$ cat config.mk
export PLATFORM = ihp-sg13g2
export DESIGN_NAME = if_id_queue
export DESIGN_NICKNAME = d
export VERILOG_FILES = /design/src/rtl/if_id_queue.sv
export SDC_FILE = /design/constraint.sdc
export NUM_CORES = 1
export LEC_CHECK = 0
export BUFFER_PORTS_ARGS = -buffer_cell sg13g2_buf_4
export CAP_MARGIN = 10
export CORE_AREA = 20 20 266 269
export CTS_CLUSTER_DIAMETER = 50
export CTS_CLUSTER_SIZE = 5
export DETAILED_ROUTE_END_ITERATION = 10
export DIE_AREA = 0 0 286 289
export PLACE_DENSITY = 0.84
export SLEW_MARGIN = 20
export SYNTH_ARGS = -nofsm -noshare
export SYNTH_HDL_FRONTEND = slang
export SYNTH_SLANG_ARGS = --single-unit
$ cat constraint.sdc
create_clock -name clk_i -period 1.16 [get_ports clk_i]
set_input_delay 0.232 -clock clk_i [delete_from_list [all_inputs] [get_ports clk_i]]
set_output_delay 0.232 -clock clk_i [all_outputs]
set_load 0.02 [all_outputs]
$ cat src/rtl/if_id_queue.sv
// Elastic IF/ID boundary: a DEPTH-entry FIFO of {pc, inst, pcIm} records feeding a
// registered ID-stage output slot, so IF can keep fetching while ID is stalled.
module if_id_queue #(
    parameter  int XLEN  = 32,
    parameter  int IMM_W = 12,
    parameter  int DEPTH = 4,
    localparam int CNT_W = $clog2(DEPTH) + 1
) (
    input  logic             clk_i,
    input  logic             start_i,
    input  logic             flush_i,
    input  logic             hazard_i,
    input  logic             push_i,
    output logic             ready_o,
    input  logic [XLEN-1:0]  pc_i,
    input  logic [XLEN-1:0]  inst_i,
    input  logic [IMM_W-1:0] pcIm_i,
    output logic [XLEN-1:0]  pc_o,
    output logic [XLEN-1:0]  inst_o,
    output logic [IMM_W-1:0] pcIm_o,
    output logic             valid_o,
    output logic [CNT_W-1:0] count_o
);

    localparam int PTR_W = $clog2(DEPTH);

    logic [XLEN-1:0]  pc_mem_q   [DEPTH];
    logic [XLEN-1:0]  inst_mem_q [DEPTH];
    logic [IMM_W-1:0] pcim_mem_q [DEPTH];

    logic [PTR_W-1:0] rd_ptr_q, rd_ptr_d;
    logic [PTR_W-1:0] wr_ptr_q, wr_ptr_d;
    logic [CNT_W-1:0] count_q, count_d;
    logic [XLEN-1:0]  pc_q, pc_d;
    logic [XLEN-1:0]  inst_q, inst_d;
    logic [IMM_W-1:0] pcim_q, pcim_d;
    logic             valid_q, valid_d;

    logic             ready_s;
    logic             push_acc_s;
    logic             wr_en_s;

    // Ready is derived from the registered count only, so a same-cycle pop never raises it
    assign ready_s    = (count_q < CNT_W'(DEPTH));
    assign push_acc_s = push_i & ready_s;

    // Next-state selection: flush > hazard > pop head > bypass > bubble
    always_comb begin
        rd_ptr_d = rd_ptr_q;
        wr_ptr_d = wr_ptr_q;
        count_d  = count_q;
        pc_d     = pc_q;
        inst_d   = inst_q;
        pcim_d   = pcim_q;
        valid_d  = valid_q;
        wr_en_s  = 1'b0;

        if (flush_i) begin
            rd_ptr_d = {PTR_W{1'b0}};
            wr_ptr_d = {PTR_W{1'b0}};
            count_d  = {CNT_W{1'b0}};
            pc_d     = pc_i;
            inst_d   = {XLEN{1'b0}};
            pcim_d   = {IMM_W{1'b0}};
            valid_d  = 1'b0;
        end else if (hazard_i) begin
            if (push_acc_s) begin
                wr_en_s  = 1'b1;
                wr_ptr_d = wr_ptr_q + PTR_W'(1);
                count_d  = count_q + CNT_W'(1);
            end else begin
                count_d  = count_q;
            end
        end else if (count_q != {CNT_W{1'b0}}) begin
            pc_d     = pc_mem_q[rd_ptr_q];
            inst_d   = inst_mem_q[rd_ptr_q];
            pcim_d   = pcim_mem_q[rd_ptr_q];
            valid_d  = 1'b1;
            rd_ptr_d = rd_ptr_q + PTR_W'(1);
            if (push_acc_s) begin
                wr_en_s  = 1'b1;
                wr_ptr_d = wr_ptr_q + PTR_W'(1);
                count_d  = count_q;
            end else begin
                count_d  = count_q - CNT_W'(1);
            end
        end else if (push_acc_s) begin
            // Empty queue: the fetched record goes straight to the output slot
            pc_d    = pc_i;
            inst_d  = inst_i;
            pcim_d  = pcIm_i;
            valid_d = 1'b1;
        end else begin
            inst_d  = {XLEN{1'b0}};
            pcim_d  = {IMM_W{1'b0}};
            valid_d = 1'b0;
        end
    end

    // Control state and output slot registers
    always_ff @(posedge clk_i or negedge start_i) begin
        if (!start_i) begin
            rd_ptr_q <= {PTR_W{1'b0}};
            wr_ptr_q <= {PTR_W{1'b0}};
            count_q  <= {CNT_W{1'b0}};
            pc_q     <= {XLEN{1'b0}};
            inst_q   <= {XLEN{1'b0}};
            pcim_q   <= {IMM_W{1'b0}};
            valid_q  <= 1'b0;
        end else begin
            rd_ptr_q <= rd_ptr_d;
            wr_ptr_q <= wr_ptr_d;
            count_q  <= count_d;
            pc_q     <= pc_d;
            inst_q   <= inst_d;
            pcim_q   <= pcim_d;
            valid_q  <= valid_d;
        end
    end

    // Queue storage; contents are don't-care after reset, so it carries none
    always_ff @(posedge clk_i) begin
        if (wr_en_s) begin
            pc_mem_q[wr_ptr_q]   <= pc_i;
            inst_mem_q[wr_ptr_q] <= inst_i;
            pcim_mem_q[wr_ptr_q] <= pcIm_i;
        end
    end

    assign ready_o = ready_s;
    assign pc_o    = pc_q;
    assign inst_o  = inst_q;
    assign pcIm_o  = pcim_q;
    assign valid_o = valid_q;
    assign count_o = count_q;

endmodule

==> flow_summary.ini, run 1 <==
[sta]
fin_crit_sh_pct = 117.9
tightest_slew_ns = 0.2229
rsz0062_at_grt = true
fin_crit_ns = 1.368
hold_viol = 0
tns_ns = -40.84
final-max-slew-violation-count = 0
fin_skew_ns = 0.006989
slew_headroom_pct = 91.11
fmax_mhz = 731.1
drv_fanout = 1
layout_setup_ws_ns = -0.2078
final-setup-viol-count = 376

[detailed_routing]
drt-initial-drc-count = 743
num_vias = 12299
via_per_inst = 6.314
drc = 0
routed_wl_microns = 71820
postRouteAntennaNets = 0
dr.pass1.iters = 5
wl_per_cell_microns = 36.87

[placement]
place_area_sq_mm = 0.03776
gp_congestion = 0.5161
port_buffers = 161
placedCellCount = 1759
dp_hpwl_microns = 44270

[critical_path]
ff2ff_path_depth = 8
r2r-end = inst_mem_q[1][30]
regToRegSetupSlack_ns = -0.21
worst-endpoint-arrival_ns = 1.65
start_kind = flip-flop
crit_chain = nand2b_2 -> buf_2 -> nor4_2 -> nor2b_2 -> buf_2 -> buf_16 -> buf_16 -> mux2_1
worstPathRequired_ns = 1.44
crit_fanout = 8
slowest_stage = nor2b_2
critPathTopFamily = simple AND/OR/NAND/NOR gates
crit_path_end_kind = flip-flop
cp_num_buf_inv = 4
r2r-start = count_o[2]
crit_path_max_incr_delay_ns = 0.20
path_class = reg2reg

[floorplan]
start_util_pct = 52.68
chipHeight_microns = 289
rows = 65
design.die.area_sq_mm = 0.08265
nWellTaps = 0
ios = 162
die-width_microns = 286
core_sq_mm = 0.06038

[clocking]
cts_sinks = 388
tritoncts = done
root_buffer = buf_8
clockBufferDepth = 3
htree_levels = 4
cts_inserted_buffers = 98
clock_latency_ns = 0.41
clk_pin_slew_worst_paths_ns = 0.02

[synth]
yosys_warnings = 1
ys_top_cells_by_area = dfrbpq_1 60%, mux2_1 17%, mux4_1 9.1%
ys_seq_area_share_pct = 59.76
avgSynthCellArea_sq_um = 27.00
syn_area_sq_mm = 0.03181
ys.flop_type = dfrbpq_1
syn_inst = 1178
synth_top_cell_area_share_pct = 59.76
synth_cell_type_count = 30
yosysTopAreaCell = dfrbpq_1
ys_ff_latch = 388

[global_routing]
grt.overflow.total = 0
grt_pass1_vias = 12795
grt_pass1_wl_microns = 101600
grt_usage_pct = 10.69
antenna_found_initial = 0
grt_max_degree = 17

[worst_hold_path]
worstHoldPathCells = 2
holdPathEnd = inst_mem_q[2][28]
hold_path.class = in2reg
hp-start = inst_i[28]

[outcome]
violations = fanout limit, setup timing
status = complete, but fails checks

[pwr]
power.total_uw = 47430
power.leakage_uw = 1.473
max-vdd-ir-drop_uv = 11970
pwr_density_cell_mw_per_mm2 = 1036

[finish]
areaGrowthSynthToFinish_pct = 43.93
drive_gt1_share_pct = 24.59
final_common_cell = dfrbpq_1
fin_nets = 2000
final_cells = 1948
design_area_sq_mm = 0.04578
num_antenna_cells = 0
final_cell_mix = 386 x dfrbpq_1, 305 x mux2_1, 304 x tiehi, 179 x buf_4, 174 x buf_16

[flow_run]
cap_viol_max_count = 0
cells in the mapped netlist, types with 2 or more instances:
master / count
a21oi_1: 82
a22oi_1: 76
and2_1: 3
buf_1: 26
buf_16: 11
buf_2: 26
buf_4: 11
buf_8: 22
dfrbpq_1: 388
inv_1: 37
mux2_1: 305
mux4_1: 76
nand2_1: 35
nand2b_1: 2
nor2_1: 53
nor2b_2: 2
nor3_1: 3
nor4_2: 2
o21ai_1: 4
xnor2_1: 4
through the flow:
stage	worst slack (ns)	utilization, %	hold WS, ns
floorplan	-0.06718	-	0.2985
global placement	-0.2105	62.53	0.2866
detailed placement	-0.2400	62.54	0.2912
CTS	-0.1015	73.60	0.00004088
global route	-0.2783	75.82	-0.0005212
finish	-0.2078	75.82	0.03836
layer usage:
layer | up-vias | routed length [microns] | global-route usage, %
Metal1 | 5954 | - | -
Metal2 | 5957 | 41390 | 28.33
Metal3 | 380 | 27800 | 15.30
Metal4 | 8 | 2565 | 0.4528
Metal5 | - | 62 | 0
worst max-delay path by stage:
stage | from | to | slack, ns | cells after the start
2_1_floorplan | count_o[2] | inst_mem_q[0][0] | -0.07 | 8
3_3_place_gp | push_i | inst_o[27] | -0.21 | 9
3_5_place_dp | push_i | inst_o[2] | -0.24 | 9
4_1_cts | count_o[2] | inst_mem_q[1][9] | -0.10 | 6
5_1_grt | count_o[2] | inst_mem_q[1][30] | -0.28 | 8
6_report | count_o[2] | inst_mem_q[1][30] | -0.21 | 8
state kept, by name (all words and copies together), names as in the netlist:
register	cells
inst_mem_q	128
pc_mem_q	128
pcim_mem_q	48
inst_o	32
pc_o	32
pcIm_o	12
count_o	3
rd_ptr_q	2
wr_ptr_q	2
valid_o	1
final cells by class:
type	instances	area [sq um]
flip-flops and latches	388	19010
fillers	1954	14600
multi-input cells	656	11080
repair buffers	434	8056
clock buffers	118	5173
tie cells	304	2206
inverters	37	203.2
clock inverters	11	59.88
worst reg2reg max path, stage delays in order (launching register included):
cell and delay, ns:
dfrbpq_2 0.18, nand2b_2 0.11, buf_2 0.09, nor4_2 0.18
nor2b_2 0.20, buf_2 0.13, buf_16 0.10, buf_16 0.08
mux2_1 0.18
kinds of logic (layout without fill, tap and decap cells):
group                  count (synthesis)  in the layout  share of synthesized area (%)
AO/OA/AOI/OAI                        163            163                          5.091
XOR/XNOR                               5              5                         0.2282
buffers and inverters                133            600                          5.670
flip-flops                           388            388                          59.76
multiplexers                         381            381                          26.50
other                                  1            304                        0.02282
AND/OR/NAND/NOR                      107            107                          2.727
report_power, final:
| group | internal, uW | switching [uW] |
|---|---|---|
| logic | 2920 | 1870 |
| clock network | 14200 | 5460 |
| registers | 21800 | 1170 |
timing repair:
| action | CTS | global route |
|---|---|---|
| pin swaps | 2 | 57 |
| hold buffers | 5 | 15 |
| hold endpoints to repair | 7 | 26 |
| endpoints found under the setup margin | 362 | 383 |
| setup buffers | 15 | 28 |
| gates resized for setup | 93 | 89 |
No activity file was read; power rests on OpenSTA's default activity.
==> inputs of run 2 (changes only) <==
--- a/config.mk
+++ b/config.mk
@@ -7,11 +7,11 @@
 export LEC_CHECK = 0
 export BUFFER_PORTS_ARGS = -buffer_cell sg13g2_buf_4
 export CAP_MARGIN = 10
-export CORE_AREA = 20 20 266 269
+export CORE_AREA = 25 25 271 274
 export CTS_CLUSTER_DIAMETER = 50
 export CTS_CLUSTER_SIZE = 5
 export DETAILED_ROUTE_END_ITERATION = 10
-export DIE_AREA = 0 0 286 289
+export DIE_AREA = 0 0 296 299
 export PLACE_DENSITY = 0.84
 export SLEW_MARGIN = 20
 export SYNTH_ARGS = -nofsm -noshare
==> flow_summary.ini, run 2 (synthesis gave the netlist of run 1 again) <==
[global_routing]
grt_pass1_wl_microns = 99790
antenna_found_initial = 0
grt.overflow.total = 0
grt_pass1_vias = 12673
grt_max_degree = 17
grt_usage_pct = 9.709

[pwr]
combPwrFrac_pct = 9.8
p_int_uw = 39010
p_sw_uw = 8302
max-vdd-ir-drop_uv = 10620
p_sw_share_pct = 17.55
power.leakage_uw = 1.480
power_frac_seq_pct = 48.5
clkPwrFrac_pct = 41.7
pwr_density_cell_mw_per_mm2 = 1044

[finish]
areaGrowthSynthToFinish_pct = 42.45
fin_util_pct = 75.19
reg_top3 = inst_mem_q: 128 flops, pc_mem_q: 128 flops, pcim_mem_q: 48 flops
final_common_cell = dfrbpq_1
drive_gt1_share_pct = 24.28
final_cell_mix = 387 x dfrbpq_1, 305 x mux2_1, 304 x tiehi, 174 x buf_4, 159 x buf_16
num_antenna_cells = 0
fillers = 2002
fin_nets = 1987

[floorplan]
rows = 65
start_util_pct = 52.78
ios = 162
nWellTaps = 0
die-width_microns = 296
chipHeight_microns = 299
design.die.area_sq_mm = 0.08850
core_sq_mm = 0.06027

[detailed_routing]
drt-initial-drc-count = 750
num_vias = 11878
drc = 0
postRouteAntennaNets = 0
routed_wl_microns = 68810
dr.pass1.iters = 4
wl_per_cell_microns = 35.61
via_per_inst = 6.148

[sta]
final-max-slew-violation-count = 0
fin_skew_ns = 0.01052
fin_crit_ns = 1.248
hold_viol = 0
slew_headroom_pct = 90.44
layout_setup_ws_ns = -0.08751
final-setup-viol-count = 324
drv_fanout = 1
fmax_mhz = 801.6
fin_crit_sh_pct = 107.5
rsz0062_at_grt = true
tightest_slew_ns = 0.2398

[placement]
port_buffers = 161
dp_hpwl_microns = 44510
pre_cts_slack_ns = -0.4537
gp_congestion = 0.5069

[critical_path]
cp_num_buf_inv = 3
critPathTopFamily = simple AND/OR/NAND/NOR gates
worstPathRequired_ns = 1.44
worst-endpoint-arrival_ns = 1.53
r2r-end = pcim_mem_q[0][4]
start_kind = flip-flop
crit_path_max_incr_delay_ns = 0.20
crit_chain = nand2b_2 -> nor4_2 -> nor2b_2 -> buf_8 -> buf_16 -> buf_16 -> mux2_1
slowest_stage = nor2b_2
crit_fanout = 7
path_class = reg2reg
r2r-start = count_o[2]
crit_path_end_kind = flip-flop
regToRegSetupSlack_ns = -0.09
ff2ff_path_depth = 7
crit_top_cell = buf_16

[worst_hold_path]
hp-start = inst_i[10]
holdPathEnd = inst_mem_q[0][10]
hold_path.class = in2reg
worstHoldPathCells = 2

[clocking]
cts_sinks = 388
clock_latency_ns = 0.41
cts_inserted_buffers = 99
root_buffer = buf_8
clockBufferDepth = 3
clk_pin_slew_worst_paths_ns = 0.02
tritoncts = done
htree_levels = 4

[outcome]
violations = fanout limit, setup timing
status = complete, but fails checks

[flow_run]
cap_viol_max_count = 0
==> run 2: cell count changes in the layout (fill, tap and decap cells not counted), sizes merged <==
cell | before | now
dlygate4sd3 | 20 | 25
buf | 532 | 516
inv | 48 | 43
==> run 2: worst max-delay path by stage <==
| stage | cells past startpoint | slack (ns) | start | endpoint |
|---|---|---|---|---|
| after detailed placement | 10 | -0.45 | push_i | pc_o[18] |
| after global placement | 8 | -0.16 | push_i | inst_o[0] |
| after CTS | 7 | -0.12 | count_o[2] | inst_mem_q[0][17] |
| after floorplan | 8 | -0.07 | count_o[2] | inst_mem_q[0][0] |
| final | 7 | -0.09 | count_o[2] | pcim_mem_q[0][4] |
| after global routing | 7 | -0.15 | count_o[2] | inst_mem_q[0][4] |
==> run 2: power groups by stage <==
stage | combinational, uW | clock (uW) | sequential [uW]
finish | 4650 | 19700 | 22900
global route | 4970 | 20400 | 23100
CTS | 4470 | 19700 | 22900
detailed placement | 4200 | 0 | 22900
global placement | 4070 | 0 | 22800
floorplan | 2740 | 0 | 22700
==> run 2: repair_timing <==
action,in CTS,in global routing
gates resized for setup,99,37
endpoints found under the setup margin,345,381
hold buffers,11,14
setup buffers,27,6
pin swaps,37,14
hold endpoints to repair,19,19
==> run 2: cell type report <==
type                            count  area [sq um]  area share, %
Timing Repair Buffer              420          7566          16.70
Inverter                           37         203.2         0.4484
Clock inverter                      6         39.92        0.08809
Clock buffer                      121          5227          11.54
Sequential cell                   388         19010          41.95
Tie cell                          304          2206          4.869
Multi-Input combinational cell    656         11060          24.41
==> run 2: per-layer routing <==
metal	vias up	routed length [microns]	GRT usage, %
Metal5	-	0	0
Metal2	5666	39290	25.69
Metal4	0	1997	0.3190
Metal1	5931	-	-
Metal3	281	27520	14.11
==> run 2: per-stage QoR <==
step | hold slack (ns) | instances | cell area [sq um] | power (uW) | TNS (ns)
after floorplan | 0.2985 | 1481 | 34100 | 25420 | -6.720
after global placement | 0.2871 | 1746 | 37730 | 26870 | -32.52
after detailed placement | 0.2900 | 1750 | 37760 | 27140 | -37.88
after CTS | 0.00002987 | 1913 | 44690 | 47050 | -15.28
after global routing | -0.002704 | 1932 | 45310 | 48470 | -36.22
final | 0.03841 | 1932 | 45310 | 47310 | -13.59
==> inputs of run 3 (changes only) <==
--- a/config.mk
+++ b/config.mk
@@ -5,14 +5,15 @@
 export SDC_FILE = /design/constraint.sdc
 export NUM_CORES = 1
 export LEC_CHECK = 0
+export ABC_AREA = 1
 export BUFFER_PORTS_ARGS = -buffer_cell sg13g2_buf_4
 export CAP_MARGIN = 10
-export CORE_AREA = 25 25 271 274
+export CORE_AREA = 25 25 277 280
 export CTS_CLUSTER_DIAMETER = 50
 export CTS_CLUSTER_SIZE = 5
 export DETAILED_ROUTE_END_ITERATION = 10
-export DIE_AREA = 0 0 296 299
-export PLACE_DENSITY = 0.84
+export DIE_AREA = 0 0 302 305
+export PLACE_DENSITY = 0.83
 export SLEW_MARGIN = 20
 export SYNTH_ARGS = -nofsm -noshare
 export SYNTH_HDL_FRONTEND = slang
==> flow_summary.ini, run 3 <==
[global_routing]
grt.overflow.total = 0
grt_usage_pct = 10.99
grt_pass1_vias = 16963
grt_pass1_wl_microns = 119900
antenna_found_initial = 0
grt_max_degree = 17

[finish]
fin_util_pct = 77.66
drive_gt1_share_pct = 21.12
areaGrowthSynthToFinish_pct = 48.16
final_cells = 2917
final_common_cell = nand2_1
fillers = 2096
fin_nets = 2974
design_area_sq_mm = 0.04947
num_antenna_cells = 0
reg_top3 = inst_mem_q: 128 flops, pc_mem_q: 128 flops, pcim_mem_q: 48 flops
final_cell_mix = 436 x nand2_1, 391 x o21ai_1, 384 x dfrbpq_1, 304 x tiehi, 207 x buf_16

[floorplan]
rows = 67
design.die.area_sq_mm = 0.09211
ios = 162
die-width_microns = 302
start_util_pct = 52.42
chipHeight_microns = 305
core_sq_mm = 0.06370
nWellTaps = 0

[critical_path]
r2r-end = pc_mem_q[2][1]
crit_path_end_kind = flip-flop
r2r-start = count_o[2]
ff2ff_path_depth = 10
worstPathRequired_ns = 1.42
worst-endpoint-arrival_ns = 1.63
regToRegSetupSlack_ns = -0.21
crit_fanout = 8
path_class = reg2reg
start_kind = flip-flop

[outcome]
status = complete, but fails checks
violations = fanout limit, setup timing

[placement]
port_buffers = 161
gp_congestion = 0.5078
dp_hpwl_microns = 54490
place_area_sq_mm = 0.04030
placedCellCount = 2753

[detailed_routing]
wl_per_cell_microns = 32.31
routed_wl_microns = 94250
wl_metal3_microns = 35050
postRouteAntennaNets = 0
wl_metal4_microns = 10110
top_layer = Metal5
metal2Wirelength_microns = 48980
dr.pass1.iters = 5
drc = 0
drt-initial-drc-count = 1856
via_per_inst = 6.465
num_vias = 18857

[sta]
slew_headroom_pct = 89.79
final-setup-viol-count = 245
drv_fanout = 1
fmax_mhz = 731.1
final-max-slew-violation-count = 0
hold_viol = 0
fin_skew_ns = 0.009702
tightest_slew_ns = 0.2560
layout_setup_ws_ns = -0.2078
hold_slack_ns = 0.04006
fin_crit_sh_pct = 117.9
fin_crit_ns = 1.368
rsz0062_at_grt = true

[synth]
yosysMostFrequentCell = nand2_1
ys.flop_type = dfrbpq_1
ys_ff_latch = 388
synth_cell_type_count = 23
ys_top_cells_by_count = 497 x nand2_1, 391 x o21ai_1, 388 x dfrbpq_1
syn_area_sq_mm = 0.03339
ys_seq_area_share_pct = 56.93
syn_inst = 2115
yosys_warnings = 1
yosysTopAreaCell = dfrbpq_1
avgSynthCellArea_sq_um = 15.79
synth_top_cell_area_share_pct = 56.93
ys_top_cells_by_area = dfrbpq_1 57%, nand2_1 11%, o21ai_1 11%

[clocking]
tritoncts = done
clockBufferDepth = 3
cts_sinks = 388
clk_pin_slew_worst_paths_ns = 0.02
htree_levels = 4
cts_inserted_buffers = 98
root_buffer = buf_8
clock_latency_ns = 0.42

[worst_hold_path]
hold_path.class = in2reg
hp-start = inst_i[16]
holdPathEnd = inst_o[16]
worstHoldPathCells = 3

[flow_run]
cap_viol_max_count = 0

[pwr]
power.total_uw = 65280
pwr_density_cell_mw_per_mm2 = 1320
power.leakage_uw = 1.474
max-vdd-ir-drop_uv = 34920
[run 3: cells by family after synthesis]
| kind of cell | after synthesis | share of synthesized area [%] |
|---|---|---|
| and+or+nand+nor | 839 | 19.55 |
| AOI/OAI and AO/OA | 563 | 15.31 |
| buffers and inverters | 322 | 8.097 |
| xor gates and xnor gates | 2 | 0.08695 |
| other | 1 | 0.02174 |
| DFF | 388 | 56.93 |
[run 3: final cells by class]
| class | instances | area [sq um] | area share, % |
|---|---|---|---|
| Sequential cell | 388 | 19010 | 38.44 |
| Multi-Input combinational cell | 1404 | 11920 | 24.10 |
| Timing Repair Buffer | 529 | 10210 | 20.64 |
| Clock buffer | 114 | 5127 | 10.36 |
| Tie cell | 304 | 2206 | 4.460 |
| Inverter | 168 | 927.2 | 1.874 |
| Clock inverter | 10 | 61.69 | 0.1247 |
[run 3: power by group]
group	switching, uW	internal, uW	total (uW)
combinational	9440	7730	17200
sequential	2480	26000	28500
clock	5550	14100	19700
total	17500	47800	65300
[run 3: what timing repair did]
action / CTS / global route
setup buffers: 8 / 36
pin swaps: 11 / 61
hold endpoints to repair: 0 / 0
endpoints found under the setup margin: 160 / 342
hold buffers: 0 / 0
resized for setup: 31 / 319
[run 3: how the worst max path moves through the flow]
stage                          start                end  slack, ns  cells past startpoint
after detailed placement      push_i  inst_mem_q[2][28]      -0.31                     10
after CTS                 count_o[2]  inst_mem_q[0][16]      -0.02                      7
after floorplan           count_o[2]   inst_mem_q[2][0]       0.04                      9
after global placement        push_i   pcim_mem_q[2][0]      -0.15                      9
after global routing      count_o[2]     pc_mem_q[2][1]      -0.28                     10
final                     count_o[2]     pc_mem_q[2][1]      -0.21                     10
[run 3: through the flow]
step	worst slack [ns]	setup TNS (ns)
2_1_floorplan	0.04155	0
3_3_place_gp	-0.1505	-20.06
3_5_place_dp	-0.3147	-33.39
4_1_cts	-0.01883	-0.1001
5_1_grt	-0.2785	-38.56
6_report	-0.2078	-14.89
[run 3: critical path, stage by stage, from the launching register on]
cell and delay (ns):
dfrbpq_2 0.19, nor3_2 0.15, buf_1 0.12, nand2_2 0.06
nor2_2 0.10, nand2_2 0.10, buf_8 0.11, buf_16 0.08
buf_2 0.09, buf_16 0.08, o21ai_1 0.14
[run 3: routing by layer]
metal | up-vias | GRT usage, %
Metal4 | 12 | 0.6504
Metal5 | - | 0
Metal2 | 8969 | 29.05
Metal1 | 8525 | -
Metal3 | 1351 | 15.63
